--- config.mk ---
export PLATFORM = asap7
export DESIGN_NAME = mandelbrot_scan_ctrl
export DESIGN_NICKNAME = d
export VERILOG_FILES = /design/src/rtl/mandelbrot_scan_ctrl.sv
export SDC_FILE = /design/constraint.sdc
export NUM_CORES = 1
export LEC_CHECK = 0
export BUFFER_PORTS_ARGS = -buffer_cell BUFx2_ASAP7_75t_R
export CAP_MARGIN = 20
export CORE_ASPECT_RATIO = 0.5
export CORE_MARGIN = 3
export CORE_UTILIZATION = 52
export CORNER = BC
export CTS_CLUSTER_DIAMETER = 10
export CTS_CLUSTER_SIZE = 14
export DETAILED_ROUTE_END_ITERATION = 8
export PLACE_DENSITY = 0.79
export SLEW_MARGIN = 20
export SYNTH_ARGS = -nofsm -noshare
export SYNTH_HDL_FRONTEND = slang
export SYNTH_SLANG_ARGS = --single-unit
--- constraint.sdc ---
# times in ps, capacitances in fF
create_clock -name clk -period 250 [get_ports clk]
set_input_delay 12.5 -clock clk [delete_from_list [all_inputs] [get_ports clk]]
set_output_delay 12.5 -clock clk [all_outputs]
set_load 0.5 [all_outputs]
--- src/rtl/mandelbrot_scan_ctrl.sv ---
// Raster-order frame scan sequencer for the Mandelbrot iteration core.
// Issues one pixel at a time, waits for its escape count and re-emits it as a pixel stream.
module mandelbrot_scan_ctrl #(
  parameter int unsigned BITWIDTH = 11,
  parameter int unsigned CTRWIDTH = 7,
  parameter int unsigned COLS     = 32,
  parameter int unsigned ROWS     = 24
) (
  input  logic                clk,
  input  logic                reset,
  input  logic                run,
  input  logic [BITWIDTH-1:0] cfg_x0,
  input  logic [BITWIDTH-1:0] cfg_y0,
  input  logic [BITWIDTH-1:0] cfg_step,
  input  logic [CTRWIDTH-1:0] cfg_max_iter,
  output logic                core_start,
  output logic [BITWIDTH-1:0] core_cr,
  output logic [BITWIDTH-1:0] core_ci,
  output logic [CTRWIDTH-1:0] core_max_iter,
  input  logic                core_done,
  input  logic [CTRWIDTH-1:0] core_ctr,
  output logic [CTRWIDTH-1:0] ctr_out,
  output logic                new_ctr,
  output logic                frame_start
);

  localparam int unsigned COL_W = (COLS > 1) ? $clog2(COLS) : 1;
  localparam int unsigned ROW_W = (ROWS > 1) ? $clog2(ROWS) : 1;
  localparam logic [COL_W-1:0] LAST_COL = COL_W'(COLS - 1);
  localparam logic [ROW_W-1:0] LAST_ROW = ROW_W'(ROWS - 1);

  typedef enum logic [2:0] {
    S_IDLE,
    S_LOAD,
    S_ISSUE,
    S_WAIT,
    S_EMIT
  } state_t;

  state_t              r_state;
  logic [COL_W-1:0]    r_col;
  logic [ROW_W-1:0]    r_row;
  logic [BITWIDTH-1:0] r_x;
  logic [BITWIDTH-1:0] r_y;
  logic [BITWIDTH-1:0] r_x0;
  logic [BITWIDTH-1:0] r_step;

  logic w_resume;
  logic w_last_col;
  logic w_last_pix;

  // A non-zero position means a frame was interrupted and must be resumed, not reloaded.
  assign w_resume   = (r_col != '0) || (r_row != '0);
  assign w_last_col = (r_col == LAST_COL);
  assign w_last_pix = w_last_col && (r_row == LAST_ROW);

  assign core_cr = r_x;
  assign core_ci = r_y;

  always_ff @(posedge clk) begin
    if (reset) begin
      r_state       <= S_IDLE;
      r_col         <= '0;
      r_row         <= '0;
      r_x           <= '0;
      r_y           <= '0;
      r_x0          <= '0;
      r_step        <= '0;
      core_max_iter <= '0;
      core_start    <= 1'b0;
      ctr_out       <= '0;
      new_ctr       <= 1'b0;
      frame_start   <= 1'b0;
    end else begin
      core_start  <= 1'b0;
      new_ctr     <= 1'b0;
      frame_start <= 1'b0;
      case (r_state)
        S_IDLE: begin
          if (run) begin
            if (w_resume) begin
              r_state    <= S_ISSUE;
              core_start <= 1'b1;
            end else begin
              r_state <= S_LOAD;
            end
          end
        end
        S_LOAD: begin
          r_x0          <= cfg_x0;
          r_step        <= cfg_step;
          core_max_iter <= cfg_max_iter;
          r_x           <= cfg_x0;
          r_y           <= cfg_y0;
          r_col         <= '0;
          r_row         <= '0;
          r_state       <= S_ISSUE;
          core_start    <= 1'b1;
        end
        S_ISSUE: begin
          r_state <= S_WAIT;
        end
        S_WAIT: begin
          if (core_done) begin
            ctr_out     <= core_ctr;
            new_ctr     <= 1'b1;
            frame_start <= !w_resume;
            r_state     <= S_EMIT;
          end
        end
        S_EMIT: begin
          // Step to the next pixel; coordinates wrap silently modulo 2^BITWIDTH.
          if (!w_last_col) begin
            r_col <= r_col + COL_W'(1);
            r_x   <= r_x + r_step;
          end else begin
            r_col <= '0;
            r_x   <= r_x0;
            r_y   <= r_y - r_step;
            r_row <= (r_row == LAST_ROW) ? '0 : r_row + ROW_W'(1);
          end
          if (w_last_pix) begin
            r_state <= run ? S_LOAD : S_IDLE;
          end else if (run) begin
            r_state    <= S_ISSUE;
            core_start <= 1'b1;
          end else begin
            r_state <= S_IDLE;
          end
        end
        default: r_state <= S_IDLE;
      endcase
    end
  end

endmodule
--- asap7_excerpts/config.mk ---
# Some lines of asap7/config.mk
# The design's config.mk overrides what is set with ?=.
export DONT_USE_CELLS          = *x1p*_ASAP7* *xp*_ASAP7*
export DONT_USE_CELLS          += SDF* ICG*
export MIN_ROUTING_LAYER       ?= M2
export MIN_CLK_ROUTING_LAYER   ?= M4
export MAX_ROUTING_LAYER       ?= M7
--- asap7_excerpts/tech.lef ---
# Some lines of asap7/lef/asap7_tech_1x_201209.lef
LAYER M1
  TYPE ROUTING ;
  DIRECTION VERTICAL ;
  PITCH 0.036 ;
  WIDTH 0.018 ;
END M1
LAYER M2
  TYPE ROUTING ;
  DIRECTION HORIZONTAL ;
  WIDTH 0.018 ;
  PITCH 0.045 0.036 ;
END M2
LAYER M3
  TYPE ROUTING ;
  DIRECTION VERTICAL ;
  PITCH 0.036 ;
  WIDTH 0.018 ;
END M3
LAYER M4
  TYPE ROUTING ;
  DIRECTION HORIZONTAL ;
  PITCH 0.048 ;
  WIDTH 0.024 ;
END M4
LAYER M5
  TYPE ROUTING ;
  DIRECTION VERTICAL ;
  PITCH 0.048 ;
  WIDTH 0.024 ;
END M5
LAYER M6
  TYPE ROUTING ;
  DIRECTION HORIZONTAL ;
  PITCH 0.064 ;
  WIDTH 0.032 ;
END M6
LAYER M7
  TYPE ROUTING ;
  DIRECTION VERTICAL ;
  PITCH 0.064 ;
  WIDTH 0.032 ;
  TYPE ROUTING ;
  DIRECTION VERTICAL ;
END M7
# Some lines of asap7/lef/asap7sc7p5t_28_R_1x_220121a.lef
SITE asap7sc7p5t
  CLASS CORE ;
  SIZE 0.054 BY 0.270 ;
END asap7sc7p5t
--- asap7_excerpts/setRC.tcl ---
# Some lines of asap7/setRC.tcl
# kohm/um and fF/um, for estimates until the routed wires are extracted.
set_layer_rc -layer M2 -resistance 4.62311E-02 -capacitance 1.84542E-01
set_layer_rc -layer M3 -resistance 3.63251E-02 -capacitance 1.53955E-01
set_layer_rc -layer M4 -resistance 2.03083E-02 -capacitance 1.89434E-01
set_layer_rc -layer M5 -resistance 1.93005E-02 -capacitance 1.71593E-01
set_layer_rc -layer M6 -resistance 1.18619E-02 -capacitance 1.76146E-01
set_layer_rc -layer M7 -resistance 1.25311E-02 -capacitance 1.47030E-01
set_wire_rc -signal -resistance 3.23151E-02 -capacitance 1.73323E-01
set_wire_rc -clock -resistance 5.13971E-02 -capacitance 1.44549E-01
--- asap7_excerpts/cells.lib ---
/* Parts of the Liberty data used for synthesis and timing (excerpt, values as in the source). It
   holds, for a selection of cell families, the type with the most instances after synthesis of the
   first run. Some cells of the worst setup path after layout of the first run are included. Delay
   tables are given for some arcs of that path, cut to the rows and columns near its slews and
   loads. Of an arc's conditions, only those that set its delay on the path are kept. Further tables
   are examples, with their first few index points only. Units and nominal conditions, the same in
   each file, are given once. Everything else is left out. */
/* asap7/lib/NLDM/asap7sc7p5t_AO_RVT_FF_nldm_211120.lib.gz */
library (asap7sc7p5t_AO_RVT_FF_nldm_211120) {
  delay_model : table_lookup;
  capacitive_load_unit (1,ff);
  leakage_power_unit : "1pW";
  time_unit : "1ps";
  voltage_unit : "1V";
  nom_temperature : 0;
  nom_voltage : 0.77;
  operating_conditions (PVT_0P77V_0C) {
    process : 1;
    temperature : 0;
    voltage : 0.77;
  }
  lu_table_template (delay_template_7x7_x1) {
    variable_1 : input_net_transition;
    variable_2 : total_output_net_capacitance;
  }
  cell (AO33x2_ASAP7_75t_R) {
    area : 0.1458;
    pin (Y) {
      direction : output;
      function : "(A1 * A2 * A3) + (B1 * B2 * B3)";
      timing () {
        related_pin : "B2";
        timing_sense : positive_unate;
        timing_type : combinational;
        when : "(A1 * A2 * !A3 * B1 * B3)";
        cell_fall (delay_template_7x7_x1) {
          index_1 ("10, 20, 40");
          index_2 ("1.44, 2.88, 5.76");
          values ( \
            "29.753, 32.7496, 37.5286", \
            "32.5737, 35.5674, 40.3566", \
            "39.0085, 42.001, 46.7199" \
          );
        }
      }
    }
    pin (A1) {
      direction : input;
      capacitance : 0.545852;
      rise_capacitance : 0.540959;
      fall_capacitance : 0.545852;
    }
    pin (A2) {
      direction : input;
      capacitance : 0.48147;
      rise_capacitance : 0.48147;
      fall_capacitance : 0.478782;
    }
    pin (A3) {
      direction : input;
      capacitance : 0.514887;
      rise_capacitance : 0.514887;
      fall_capacitance : 0.511435;
    }
    pin (B1) {
      direction : input;
      capacitance : 0.579361;
      rise_capacitance : 0.578952;
      fall_capacitance : 0.579361;
    }
    pin (B2) {
      direction : input;
      capacitance : 0.521092;
      rise_capacitance : 0.521092;
      fall_capacitance : 0.514242;
    }
    pin (B3) {
      direction : input;
      capacitance : 0.542474;
      rise_capacitance : 0.542474;
      fall_capacitance : 0.534776;
    }
  }
}
/* asap7/lib/NLDM/asap7sc7p5t_INVBUF_RVT_FF_nldm_220122.lib.gz */
library (asap7sc7p5t_INVBUF_RVT_FF_nldm_211120) {
  lu_table_template (delay_template_7x7_x1) {
    variable_1 : input_net_transition;
    variable_2 : total_output_net_capacitance;
  }
  cell (INVx1_ASAP7_75t_R) {
    area : 0.04374;
    leakage_power () {
      value : 32.6162;
    }
    pin (Y) {
      direction : output;
      function : "!A";
      timing () {
        related_pin : "A";
        timing_sense : negative_unate;
        timing_type : combinational;
        cell_rise (delay_template_7x7_x1) {
          index_1 ("20, 40");
          index_2 ("0.72, 1.44, 2.88");
          values ( \
            "8.68634, 11.5546, 16.0743", \
            "11.5826, 15.3862, 21.4407" \
          );
        }
      }
    }
    pin (A) {
      direction : input;
      capacitance : 0.683716;
      rise_capacitance : 0.683678;
      fall_capacitance : 0.683716;
    }
  }
}
/* asap7/lib/NLDM/asap7sc7p5t_OA_RVT_FF_nldm_211120.lib.gz */
library (asap7sc7p5t_OA_RVT_FF_nldm_211120) {
  cell (OA211x2_ASAP7_75t_R) {
    area : 0.11664;
    leakage_power () {
      value : 109.87;
    }
    pin (Y) {
      direction : output;
      function : "(A1 * B * C) + (A2 * B * C)";
    }
    pin (A1) {
      direction : input;
      capacitance : 0.541166;
      rise_capacitance : 0.536639;
      fall_capacitance : 0.541166;
    }
    pin (A2) {
      direction : input;
      capacitance : 0.570419;
      rise_capacitance : 0.570067;
      fall_capacitance : 0.570419;
    }
    pin (B) {
      direction : input;
      capacitance : 0.437017;
      rise_capacitance : 0.437017;
      fall_capacitance : 0.430291;
    }
    pin (C) {
      direction : input;
      capacitance : 0.447261;
      rise_capacitance : 0.447261;
      fall_capacitance : 0.439142;
    }
  }
}
/* asap7/lib/NLDM/asap7sc7p5t_SIMPLE_RVT_FF_nldm_211120.lib.gz */
library (asap7sc7p5t_SIMPLE_RVT_FF_nldm_250407) {
  lu_table_template (delay_template_7x7) {
    variable_1 : input_net_transition;
    variable_2 : total_output_net_capacitance;
  }
  cell (AND2x2_ASAP7_75t_R) {
    area : 0.08748;
    pin (Y) {
      direction : output;
      function : "(A * B)";
      timing () {
        related_pin : "A";
        timing_sense : positive_unate;
        timing_type : combinational;
        cell_rise (delay_template_7x7) {
          index_1 ("10, 20, 40");
          index_2 ("1.44, 2.88, 5.76");
          values ( \
            "15.6383, 18.1461, 22.4705", \
            "17.3846, 19.9057, 24.2429", \
            "19.8962, 22.4671, 26.8813" \
          );
        }
      }
    }
    pin (A) {
      direction : input;
      capacitance : 0.565527;
      rise_capacitance : 0.565527;
      fall_capacitance : 0.554236;
    }
    pin (B) {
      direction : input;
      capacitance : 0.577011;
      rise_capacitance : 0.576139;
      fall_capacitance : 0.577011;
    }
  }
  cell (FAx1_ASAP7_75t_R) {
    area : 0.20412;
    pin (CON) {
      direction : output;
      function : "(!A * !B) + (!A * !CI) + (!B * !CI)";
      timing () {
        related_pin : "A";
        timing_sense : negative_unate;
        timing_type : combinational;
        when : "(!B * CI)";
        cell_fall (delay_template_7x7) {
          index_1 ("10, 20");
          index_2 ("1.44, 2.88, 5.76");
          values ( \
            "15.3753, 21.2833, 33.0175", \
            "17.4043, 23.3177, 35.0709" \
          );
        }
      }
    }
    pin (SN) {
      direction : output;
      function : "(A * B * !CI) + (A * !B * CI) + (!A * B * CI) + (!A * !B * !CI)";
    }
    pin (A) {
      direction : input;
      capacitance : 2.04328;
      rise_capacitance : 2.04328;
      fall_capacitance : 2.0414;
    }
    pin (B) {
      direction : input;
      capacitance : 2.24198;
      rise_capacitance : 2.23871;
      fall_capacitance : 2.24198;
    }
    pin (CI) {
      direction : input;
      capacitance : 1.65129;
      rise_capacitance : 1.64904;
      fall_capacitance : 1.65129;
    }
  }
  cell (NAND2x1_ASAP7_75t_R) {
    area : 0.08748;
    cell_leakage_power : 73.0228;
    leakage_power () {
      value : 73.0228;
    }
    pin (Y) {
      direction : output;
      function : "(!A) + (!B)";
    }
    pin (A) {
      direction : input;
      capacitance : 1.07898;
      rise_capacitance : 1.07898;
      fall_capacitance : 1.04531;
    }
    pin (B) {
      direction : input;
      capacitance : 1.08055;
      rise_capacitance : 1.07894;
      fall_capacitance : 1.08055;
    }
  }
  cell (XOR2x2_ASAP7_75t_R) {
    area : 0.16038;
    pin (Y) {
      direction : output;
      function : "(A * !B) + (!A * B)";
      timing () {
        related_pin : "A";
        timing_sense : positive_unate;
        timing_type : combinational;
        when : "!B";
        cell_fall (delay_template_7x7) {
          index_1 ("5, 10");
          index_2 ("1.44, 2.88, 5.76");
          values ( \
            "18.7489, 21.3266, 25.5636", \
            "20.2846, 22.86, 27.0952" \
          );
        }
      }
    }
    pin (A) {
      direction : input;
      capacitance : 0.995826;
      rise_capacitance : 0.918719;
      fall_capacitance : 0.995826;
    }
    pin (B) {
      direction : input;
      capacitance : 1.08174;
      rise_capacitance : 1.08174;
      fall_capacitance : 1.0752;
    }
  }
}
/* asap7/lib/NLDM/asap7sc7p5t_SEQ_RVT_FF_nldm_220123.lib */
library (asap7sc7p5t_SEQ_RVT_FF_nldm_220123) {
  power_lut_template (passive_power_template_7x1) {
    variable_1 : input_transition_time;
  }
  cell (DFFHQNx1_ASAP7_75t_R) {
    area : 0.2916;
    leakage_power () {
      value : 150.698;
    }
    pin (QN) {
      direction : output;
      function : "IQN";
    }
    pin (CLK) {
      direction : input;
      capacitance : 0.52201;
      rise_capacitance : 0.517449;
      fall_capacitance : 0.52201;
      internal_power () {
        when : "(!D * !QN)";
        fall_power (passive_power_template_7x1) {
          index_1 ("5, 10, 20");
          values ( \
            "0.729938, 0.724046, 0.718802" \
          );
        }
      }
    }
    pin (D) {
      direction : input;
      capacitance : 0.62135;
      rise_capacitance : 0.62135;
      fall_capacitance : 0.619256;
    }
    ff (IQN,IQNN) {
      clocked_on : "CLK";
      next_state : "!D";
    }
  }
}
# Cells and area after synthesis of the first run, for the excerpt's cell types
[synth_cell_usage]
columns = ["cell_type", "count", "area_um2"]
rows = [
  ["DFFHQNx1", 74, 21.578],
  ["INVx1", 67, 2.931],
  ["NAND2x1", 41, 3.587],
  ["OA211x2", 39, 4.549],
  ["AND2x2", 16, 1.400],
  ["XOR2x2", 14, 2.245],
  ["FAx1", 2, 0.408],
  ["AO33x2", 1, 0.146],
  ["other types (31)", 265, 28.241],
  ["total", 519, 65.085],
]

# Cell delays on the worst setup path of the routed design of the first run
# Loads are pin plus wire capacitance. Wire resistance can move a delay away from a plain table lookup.
[layout_path_start]
path_type = "register to register"
launch_clock_arrival_ps = 47.0
[layout_path_arcs]
columns = ["cell_type", "arc", "edge_in_out", "input_wire_delay_ps", "in_slew_ps", "fanout", "output_load_fF", "arc_delay_ps", "out_arrival_ps"]
rows = [
  ["DFFHQNx1", "CLK to QN", "rise to fall", 0.0, 18.4, 3, 2.77, 44.8, 91.8],
  ["INVx1", "A to Y", "fall to rise", 0.3, 24.6, 2, 1.55, 12.8, 104.9],
  ["AND2x2", "A to Y", "rise to rise", 0.1, 15.6, 2, 2.98, 19.2, 124.2],
  ["FAx1", "A to CON", "rise to fall", 0.3, 13.2, 2, 1.87, 17.7, 142.1],
  ["MAJx2", "A to Y", "fall to fall", 0.2, 32.1, 2, 1.61, 26.6, 169.0],
  ["OA21x2", "A2 to Y", "fall to fall", 0.1, 9.8, 2, 1.51, 18.3, 187.5],
  ["OA21x2", "A1 to Y", "fall to fall", 0.2, 8.3, 2, 2.05, 18.6, 206.3],
  ["OA21x2", "A1 to Y", "fall to fall", 0.1, 9.8, 1, 1.29, 17.7, 224.1],
  ["XOR2x2", "A to Y", "fall to fall", 0.2, 7.7, 2, 2.72, 21.6, 245.8],
  ["AO33x2", "B2 to Y", "fall to fall", 0.7, 12.6, 1, 0.70, 28.9, 275.5],
  ["AO21x1", "B to Y", "fall to fall", 0.1, 9.4, 1, 0.66, 15.8, 291.3],
]
[layout_path_end]
t_arrival_ps = 291.3
t_required_ps = 294.6
setup_slack_ps = 3.3

==> results_dict.tcl, run 1 <==
set metrics [dict create \
    crit_type "reg2reg" \
    gp_congestion 0.5439 \
    synthCells 519 \
    holdPathStages 4 \
    cts_buffers 9 \
    num_antenna_cells 0 \
    final_layout_size_suffix_gt1_share_pct 52.91 \
    endpoint_kind "register" \
    start_kind "register" \
    whs_ps 0.2970 \
    ioPinCount 90 \
    synth_cell_type_count 39 \
    layout.nets 721 \
    p_leak_nw 54.16 \
    die_w_um 21.82 \
    synth_area_um2 65.09 \
    cts_tree "done" \
    htreeDepth 3 \
    drv_cap 0 \
    fill_cells 608 \
    dr.pass1.iters 4 \
    tns_ps 0 \
    area_delta_synth_final_pct 22.38 \
    reg2regPathDepth 10 \
    peakVddDrop_uv 6635 \
    cp.arrival_ps 291 \
    yosys_register_bits 74 \
    yosysWarnings 1 \
    numPortBuffers 89 \
    r2r_setup_slack_ps 3 \
    track_usage_pct 6.050 \
    grt_pass1_vias 4770 \
    grt_pass1_wl_um 2383 \
    wl_um 1584 \
    detail_route.iter0.violations 152 \
    status "completed" \
    postCtsResizedCells 0 \
    finish.utilization_pct 66.82 \
    dpl.cell_count 655 \
    viasPerCell 7.133 \
    clock_path_buffers 2 \
    die_h_um 13.91 \
    min_to "core_ci[5]" \
    clkLatencyLatePin_ps 48 \
    ant_nets 0 \
    fin_crit_ps 246.7 \
    worst_slew_pin_slew_ps 99.51 \
    hold_violations 0 \
    place_area_um2 72.75 \
    clockRootBuffer "BUFx4" \
    cp_max_fo 3 \
    finalCritPeriodShare_pct 98.69 \
    dieArea_um2 303.6 \
    max_freq_ghz 4.053 \
    rows 28 \
    grt_max_degree 24 \
    finalMaxSlewViolations 0 \
    hp-class "in2reg" \
    grt_overflow 0 \
    fp.coreArea_um2 119.2 \
    num_vias 5186 \
    required_ps 295 \
    syn_avg_cell_area_um2 0.1254 \
    yosysSeqAreaShare_pct 33.15 \
    power_density_mw_per_mm2 20080 \
    drc 0 \
    r2r_end "core_ci[10]" \
    path_clk_slew_ps 19 \
    dp_hpwl_um 1187 \
    worstReg2RegStart "r_step[0]" \
    syn_nets 572 \
    relSlewSlack_pct 68.90 \
    avgRoutedWirePerCell_um 2.179 \
    setup-violations-final 0 \
    cts.sinks 74 \
    postLayoutCellArea_um2 79.65 \
    stdcell_count 727 \
    fin_skew_ps 3.310 \
    hold_start "cfg_y0[5]" \
    initial_utilization_pct 54.60 \
]
## where the power goes
part | internal [mW] | leakage, nW | switching, mW | total [mW]
combinational | 0.347 | 39.7 | 0.243 | 0.591
clock | 0.274 | 2.33 | 0.168 | 0.442
sequential | 0.518 | 12.1 | 0.0490 | 0.567
total | 1.14 | 54.2 | 0.460 | 1.60
## layout make-up
| class | instances | area [um^2] | share of cell area, % |
|---|---|---|---|
| clock inverters | 1 | 0.07290 | 0.09152 |
| repair buffers | 176 | 13.50 | 16.95 |
| inverters | 67 | 2.945 | 3.698 |
| well taps | 56 | 1.633 | 2.050 |
| flip-flops and latches | 74 | 21.58 | 27.09 |
| multi-input cells | 340 | 37.46 | 47.03 |
| clock buffers | 13 | 2.464 | 3.094 |
## placed cells by master, fill, tap and decap left out, types with 21 or more instances in the layout
cell type  count
BUFx2        142
NAND2x1       41
OA211x2       39
NOR2x1        25
OR2x2         21
AO21x1        31
DFFHQNx1      74
OA21x2        37
INVx1         66
BUFx3         31
## per-layer routing
| layer | routed length [um] | track usage, % | vias to the layer above |
|---|---|---|---|
| M7 | 0 | 0 | - |
| M6 | 0 | 0 | 0 |
| M5 | 91 | 2.678 | 0 |
| M4 | 220 | 3.636 | 73 |
| M3 | 677 | 10.26 | 289 |
| M2 | 594 | 13.21 | 2777 |
| M1 | - | - | 2047 |
## worst max-delay path by stage
| stage | depth (start not counted) | end | startpoint |
|---|---|---|---|
| CTS | 10 | core_ci[10] | r_step[0] |
| detailed placement | 10 | core_ci[10] | r_step[0] |
| global route | 10 | core_ci[10] | r_step[0] |
| floorplan | 10 | core_ci[10] | r_step[0] |
| global placement | 10 | core_ci[10] | r_step[0] |
| finish | 10 | core_ci[10] | r_step[0] |
## cell families (layout without fill, tap and decap cells)
| family | Yosys count | count (layout) | synth area share, % |
|---|---|---|---|
| AOI/OAI and AO/OA | 157 | 157 | 27.51 |
| xor gates and xnor gates | 36 | 36 | 8.938 |
| adders and majority gates | 11 | 11 | 2.442 |
| and+or+nand+nor | 136 | 136 | 18.66 |
| DFF | 74 | 74 | 33.15 |
| buffers and inverters | 105 | 257 | 9.297 |
## critical path, cell delays in order (launching register included)
cell and delay, ps:
DFFHQNx1 45, INVx1 13, AND2x2 19, FAx1 18, MAJx2 27, OA21x2 18, OA21x2 19, OA21x2 18
XOR2x2 22, AO33x2 29, AO21x1 16
## flip-flops by register name (all words and copies together) (netlist names)
name and cells:
r_row 5, new_ctr 1, core_cr 11, ctr_out 7, r_step 11, frame_start 1
r_state 3, r_x0 11, core_start 1, core_max_iter 7, r_col 5, core_ci 11
## stage by stage
stage | setup WS (ps) | total power, mW
after floorplan | 0.9089 | 1.047
after global placement | 4.649 | 1.136
after detailed placement | 1.080 | 1.140
after CTS | 1.204 | 1.585
after global routing | -1.158 | 1.639
final | 3.268 | 1.599
## synth_stat cells (all sizes together)
| library cell | number | area [um^2] |
|---|---|---|
| AOI22 | 1 | 0.1458 |
| AOI21 | 6 | 0.6998 |
| OA22 | 2 | 0.2916 |
| XOR2 | 14 | 2.245 |
| BUF | 38 | 3.120 |
| AO221 | 3 | 0.4374 |
| NOR2 | 26 | 2.333 |
| AOI211 | 3 | 0.5249 |
| OR5 | 3 | 0.3499 |
| AO31 | 1 | 0.2333 |
| AO22 | 14 | 1.852 |
| AOI221 | 1 | 0.2041 |
| OA222 | 2 | 0.3499 |
| OR2 | 21 | 1.837 |
| OR4 | 4 | 0.4082 |
| MAJ | 9 | 1.181 |
| AO21 | 31 | 2.712 |
| OAI21 | 7 | 0.8165 |
| INV | 67 | 2.931 |
| DFFHQN | 74 | 21.58 |
| AO222 | 1 | 0.1750 |
| AND3 | 12 | 1.050 |
| XNOR2 | 22 | 3.572 |
| OR3 | 10 | 0.8748 |
| AND4 | 3 | 0.3062 |
| OAI22 | 2 | 0.2916 |
| AND2 | 16 | 1.400 |
| OA211 | 39 | 4.549 |
| OA21 | 37 | 3.776 |
| AO33 | 1 | 0.1458 |
| AO32 | 6 | 0.6998 |
| NAND2 | 41 | 3.587 |
| FA | 2 | 0.4082 |
## repair_timing
action,4_1_cts,5_1_grt
endpoints found under the setup margin,0,2
endpoints found under the hold margin,46,4
hold buffers,49,4
setup buffers,0,5
No activity file was read; power rests on OpenSTA's default activity.
==> run 2, diff against run 1 <==
CTS_CLUSTER_SIZE = default   (was 14)
HOLD_SLACK_MARGIN = 10.0   (was default)
SETUP_SLACK_MARGIN = 20.0   (was default)
==> run 2 against run 1 <==
Net effect: non-clock buffer count increased by 49; flip-flop and latch count unchanged; combinational power increased by 5.1%; clock skew about the same; fmax increased by 0.86%; largest cell class unchanged; largest power group unchanged.
==> results_dict.tcl, run 2 (synthesis gave the netlist of run 1 again) <==
set metrics [dict create \
    fin_crit_ps 244.6 \
    cts.sinks 74 \
    grt_pass1_vias 5207 \
    max_freq_ghz 4.088 \
    cts_tree "done" \
    numPortBuffers 89 \
    layout_common_cells "BUFx2 (182), DFFHQNx1 (74), INVx1 (66)" \
    worst_slew_pin_slew_ps 100.0 \
    drv_cap 0 \
    crit_type "reg2reg" \
    htreeDepth 3 \
    hold_start "cfg_y0[3]" \
    peakVddDrop_uv 6447 \
    fp.coreArea_um2 119.2 \
    stdcell_count 778 \
    grt_pass1_wl_um 2555 \
    clkLatencyLatePin_ps 48 \
    die_h_um 13.91 \
    drc 0 \
    crit_top_cell "OA21x2" \
    grt_max_degree 27 \
    p_leak_nw 57.13 \
    hp-class "in2reg" \
    clock_path_buffers 2 \
    fill_cells 588 \
    initial_utilization_pct 54.60 \
    dp_hpwl_um 1177 \
    finalMaxSlewViolations 0 \
    grt_setup_unrepaired "true" \
    area_delta_synth_final_pct 27.78 \
    path_clk_slew_ps 19 \
    fin_skew_ps 3.326 \
    required_ps 295 \
    dieArea_um2 303.6 \
    start_kind "register" \
    track_usage_pct 6.489 \
    grt_overflow 0 \
    r2r_setup_slack_ps 5 \
    ioPinCount 90 \
    cp.arrival_ps 290 \
    crit_chain "INVx1 -> AND2x2 -> FAx1 -> MAJx2 -> OA21x2 -> OA21x2 -> OA21x2 -> XOR2x2 -> AO33x2 -> AO21x1" \
    holdPathStages 5 \
    r2r_end "core_ci[10]" \
    viasPerCell 7.071 \
    avgRoutedWirePerCell_um 2.147 \
    worstReg2RegStart "r_step[0]" \
    max_stage_delay_ps 48 \
    detail_route.iter0.violations 165 \
    finish.utilization_pct 69.77 \
    power_density_mw_per_mm2 18830 \
    num_vias 5501 \
    final_common_cell "BUFx2" \
    clockRootBuffer "BUFx4" \
    ant_nets 0 \
    hold_violations 0 \
    cp_max_fo 4 \
    finalCritPeriodShare_pct 97.85 \
    die_w_um 21.82 \
    reg2regPathDepth 10 \
    cts_buffers 9 \
    wl_um 1670 \
    final_layout_size_suffix_gt1_share_pct 56.37 \
    dr.pass1.iters 4 \
    slowest_stage "DFFHQNx1" \
    relSlewSlack_pct 68.75 \
    gp_congestion 0.5499 \
    setup-violations-final 0 \
    rows 28 \
    min_to "core_ci[3]" \
    num_antenna_cells 0 \
    layout.nets 770 \
    dpl.cell_count 654 \
    status "completed" \
    endpoint_kind "register" \
]
-- run 2: changes by cell type in the layout (fill, tap and decap cells not counted) --
cell,change
BUFx3,+8
NAND2x1,-1
BUFx24,-2
INVx3,+1
BUFx4f,+1
BUFx2,+40
BUFx12,+1
NAND2x2,+1
BUFx6f,+2
-- run 2: worst max-delay path, delay by kind of cell, from the launching register on --
kind | cells | cell delay (ps)
XOR/XNOR | 1 | 21
buffers and inverters | 1 | 14
AO/OA/AOI/OAI | 5 | 98
adder cells (fa/ha/maj) | 2 | 42
flip-flops | 1 | 48
AND/OR/NAND/NOR | 1 | 19
-- run 2: metrics by stage --
step	cell area (um^2)	hold slack (ps)	worst slack, ps	TNS (ps)	total power [mW]
floorplan	65.10	23.58	2.235	0	1.046
global placement	72.73	34.93	3.195	0	1.132
detailed placement	72.73	35.20	-0.07533	-0.07533	1.136
CTS	81.81	10.27	5.093	0	1.547
global route	83.16	10.12	0.9721	0	1.608
finish	83.16	11.85	5.371	0	1.566
-- run 2: power breakdown --
group | internal (mW) | switching [mW] | total, mW
clock | 0.211 | 0.166 | 0.377
combinational | 0.370 | 0.250 | 0.621
sequential | 0.518 | 0.0500 | 0.568
-- run 2: worst max-delay path by stage --
stage | start | slack, ps | endpoint | depth (start not counted)
floorplan | r_step[0] | 2 | core_ci[10] | 10
global placement | r_step[0] | 3 | core_ci[10] | 10
detailed placement | r_step[0] | -0.08 | core_ci[10] | 10
CTS | r_step[0] | 5 | core_cr[10] | 10
global route | r_step[0] | 1 | core_cr[10] | 10
finish | r_step[0] | 5 | core_ci[10] | 10
-- run 2: layer usage --
| metal | track usage (%) | vias to the layer above | wire [um] |
|---|---|---|---|
| M7 | 0 | - | 0 |
| M6 | 0 | 0 | 0 |
| M5 | 2.416 | 2 | 87 |
| M4 | 4.230 | 79 | 241 |
| M3 | 12.02 | 336 | 758 |
| M2 | 13.11 | 2938 | 582 |
| M1 | - | 2146 | - |
-- run 2: layout make-up --
cell class / count / area [um^2] / share of cell area (%)
clock buffer: 14 / 2.012 / 2.419
inverter: 67 / 2.945 / 3.541
clock inverter: 2 / 0.1458 / 0.1753
multi-input combinational: 340 / 37.51 / 45.11
tap: 56 / 1.633 / 1.964
timing repair buffer: 225 / 17.34 / 20.85
sequential: 74 / 21.58 / 25.95
-- run 2: timing repair --
item | CTS | global route
endpoints found under the setup margin | 4 | 8
hold endpoints to repair | 60 | 3
resized for setup | 0 | 2
hold buffers | 89 | 3
setup buffers | 5 | 11
pin swaps | 9 | 12
==> run 3, diff against run 2 <==
CORE_UTILIZATION = 40   (was 52)
PLACE_DENSITY = default   (was 0.79)
==> run 3 against run 2 <==
Net effect: global-route usage shrank 0.96 points; combinational power decreased by 2%; non-clock buffer count is 11 higher; hold slack improved by 0.90 ps; die area up 19%; clock skew up 0.80 ps; largest cell class unchanged.
==> results_dict.tcl, run 3 (synthesis gave the netlist of run 1 again) <==
set metrics [dict create \
    status "completed" \
    setup-violations-final 0 \
    cts_buffers 9 \
    area_delta_synth_final_pct 29.66 \
    wl_um 1680 \
    relSlewSlack_pct 68.38 \
    grt_pass1_vias 4988 \
    endpoint_kind "register" \
    p_leak_nw 57.77 \
    hp-class "in2reg" \
    fp.coreArea_um2 155.4 \
    clkLatencyLatePin_ps 49 \
    initial_utilization_pct 41.89 \
    final_layout_size_suffix_gt1_share_pct 57.03 \
    detail_route.iter0.violations 150 \
    num_vias 5296 \
    numPortBuffers 89 \
    drc 0 \
    avgRoutedWirePerCell_um 2.108 \
    dp_hpwl_um 1244 \
    hold_violations 0 \
    setup_slack_ps 4.283 \
    grt_setup_unrepaired "true" \
    layout.nets 781 \
    clock_path_buffers 2 \
    start_kind "register" \
    drv_cap 0 \
    rows 32 \
    viasPerCell 6.645 \
    cts.sinks 74 \
    dp_worst_setup_slack_ps 4.491 \
    cts_tree "done" \
    max_freq_ghz 4.070 \
    num_antenna_cells 0 \
    finalMaxSlewViolations 0 \
    dr.pass1.iters 4 \
    r2r_setup_slack_ps 4 \
    grt_overflow 0 \
    layout_common_cells "BUFx2 (196), DFFHQNx1 (73), INVx1 (66)" \
    die_h_um 15.02 \
    dieArea_um2 361.1 \
    track_usage_pct 5.528 \
    ant_nets 0 \
    final_common_cell "BUFx2" \
    gp_congestion 0.5381 \
    worst_slew_pin_slew_ps 101.2 \
    path_clk_slew_ps 20 \
    crit_type "reg2reg" \
    clockRootBuffer "BUFx4" \
    power_density_mw_per_mm2 19020 \
    cp.arrival_ps 292 \
    htreeDepth 3 \
    peakVddDrop_uv 5982 \
    die_w_um 24.04 \
    cp_max_fo 3 \
    required_ps 297 \
    fin_crit_ps 245.7 \
    finish.utilization_pct 54.32 \
    finalCritPeriodShare_pct 98.29 \
    fin_skew_ps 4.129 \
    grt_max_degree 27 \
    grt_pass1_wl_um 2561 \
    ioPinCount 90 \
]
[run 3: cell count changes in the layout (fill, tap and decap cells not counted)]
cell | before | now
BUFx2 | 182 | 196
BUFx3 | 39 | 36
BUFx24 | 1 | 2
BUFx4f | 1 | 0
BUFx6f | 5 | 4
DFFHQNx1 | 74 | 73
DFFHQNx2 | 0 | 1
INVx5 | 0 | 1
NAND2x1 | 40 | 41
NAND2x2 | 1 | 0
[run 3: final timing paths]
| check | startpoint | end | cells after the start |
|---|---|---|---|
| setup / recovery | r_step[0] | core_ci[10] | 10 |
| hold / removal | cfg_y0[7] | core_ci[7] | 5 |
| setup reg to reg | r_step[0] | core_ci[10] | 10 |
| hold reg to reg | r_x0[3] | r_x0[3] | 2 |
[run 3: routing by layer]
metal  wire length (um)  vias up  GRT usage, %
M7                    0        -             0
M6                    0        0             0
M5                   90        0         1.889
M4                  211       60         3.571
M3                  714      255         9.915
M2                  665     2812         11.74
M1                    -     2169             -
[run 3: what timing repair did]
item,in CTS,in global routing
hold buffers,104,3
setup buffers,0,8
pin swaps,0,11
endpoints found under the setup margin,2,7
endpoints found under the hold margin,61,3
resized for setup,0,3
[run 3: final cells by class]
cell class	instances	area (um^2)
clock inverter	3	0.2479
tap	64	1.866
timing repair buffer	236	18.02
fill	830	70.98
inverter	67	2.945
multi-input combinational	340	37.46
sequential	74	21.59
clock buffer	13	2.260
[run 3: critical path: stages (launching register included)]
cell      delay (ps)
DFFHQNx1          45
INVx1             13
AND2x2            19
FAx1              18
MAJx2             27
OA21x2            19
OA21x2            18
OA21x2            18
XOR2x2            22
AO33x2            29
AO21x1            16
[run 3: metrics by stage]
step	hold WS (ps)	TNS (ps)	cell area (um^2)	power, mW	instances
CTS	10.08	0	83.40	1.607	786
finish	12.75	0	84.39	1.605	797
detailed placement	35.20	0	73.31	1.148	666
global placement	34.99	0	73.31	1.148	666
floorplan	23.58	0	65.10	1.046	519
global route	10.70	-0.7176	84.39	1.654	797
[run 3: power by group]
part	switching [mW]	total (mW)	internal, mW
sequential	0.0463	0.564	0.518
combinational	0.248	0.611	0.363
clock	0.177	0.430	0.253
total	0.472	1.61	1.13
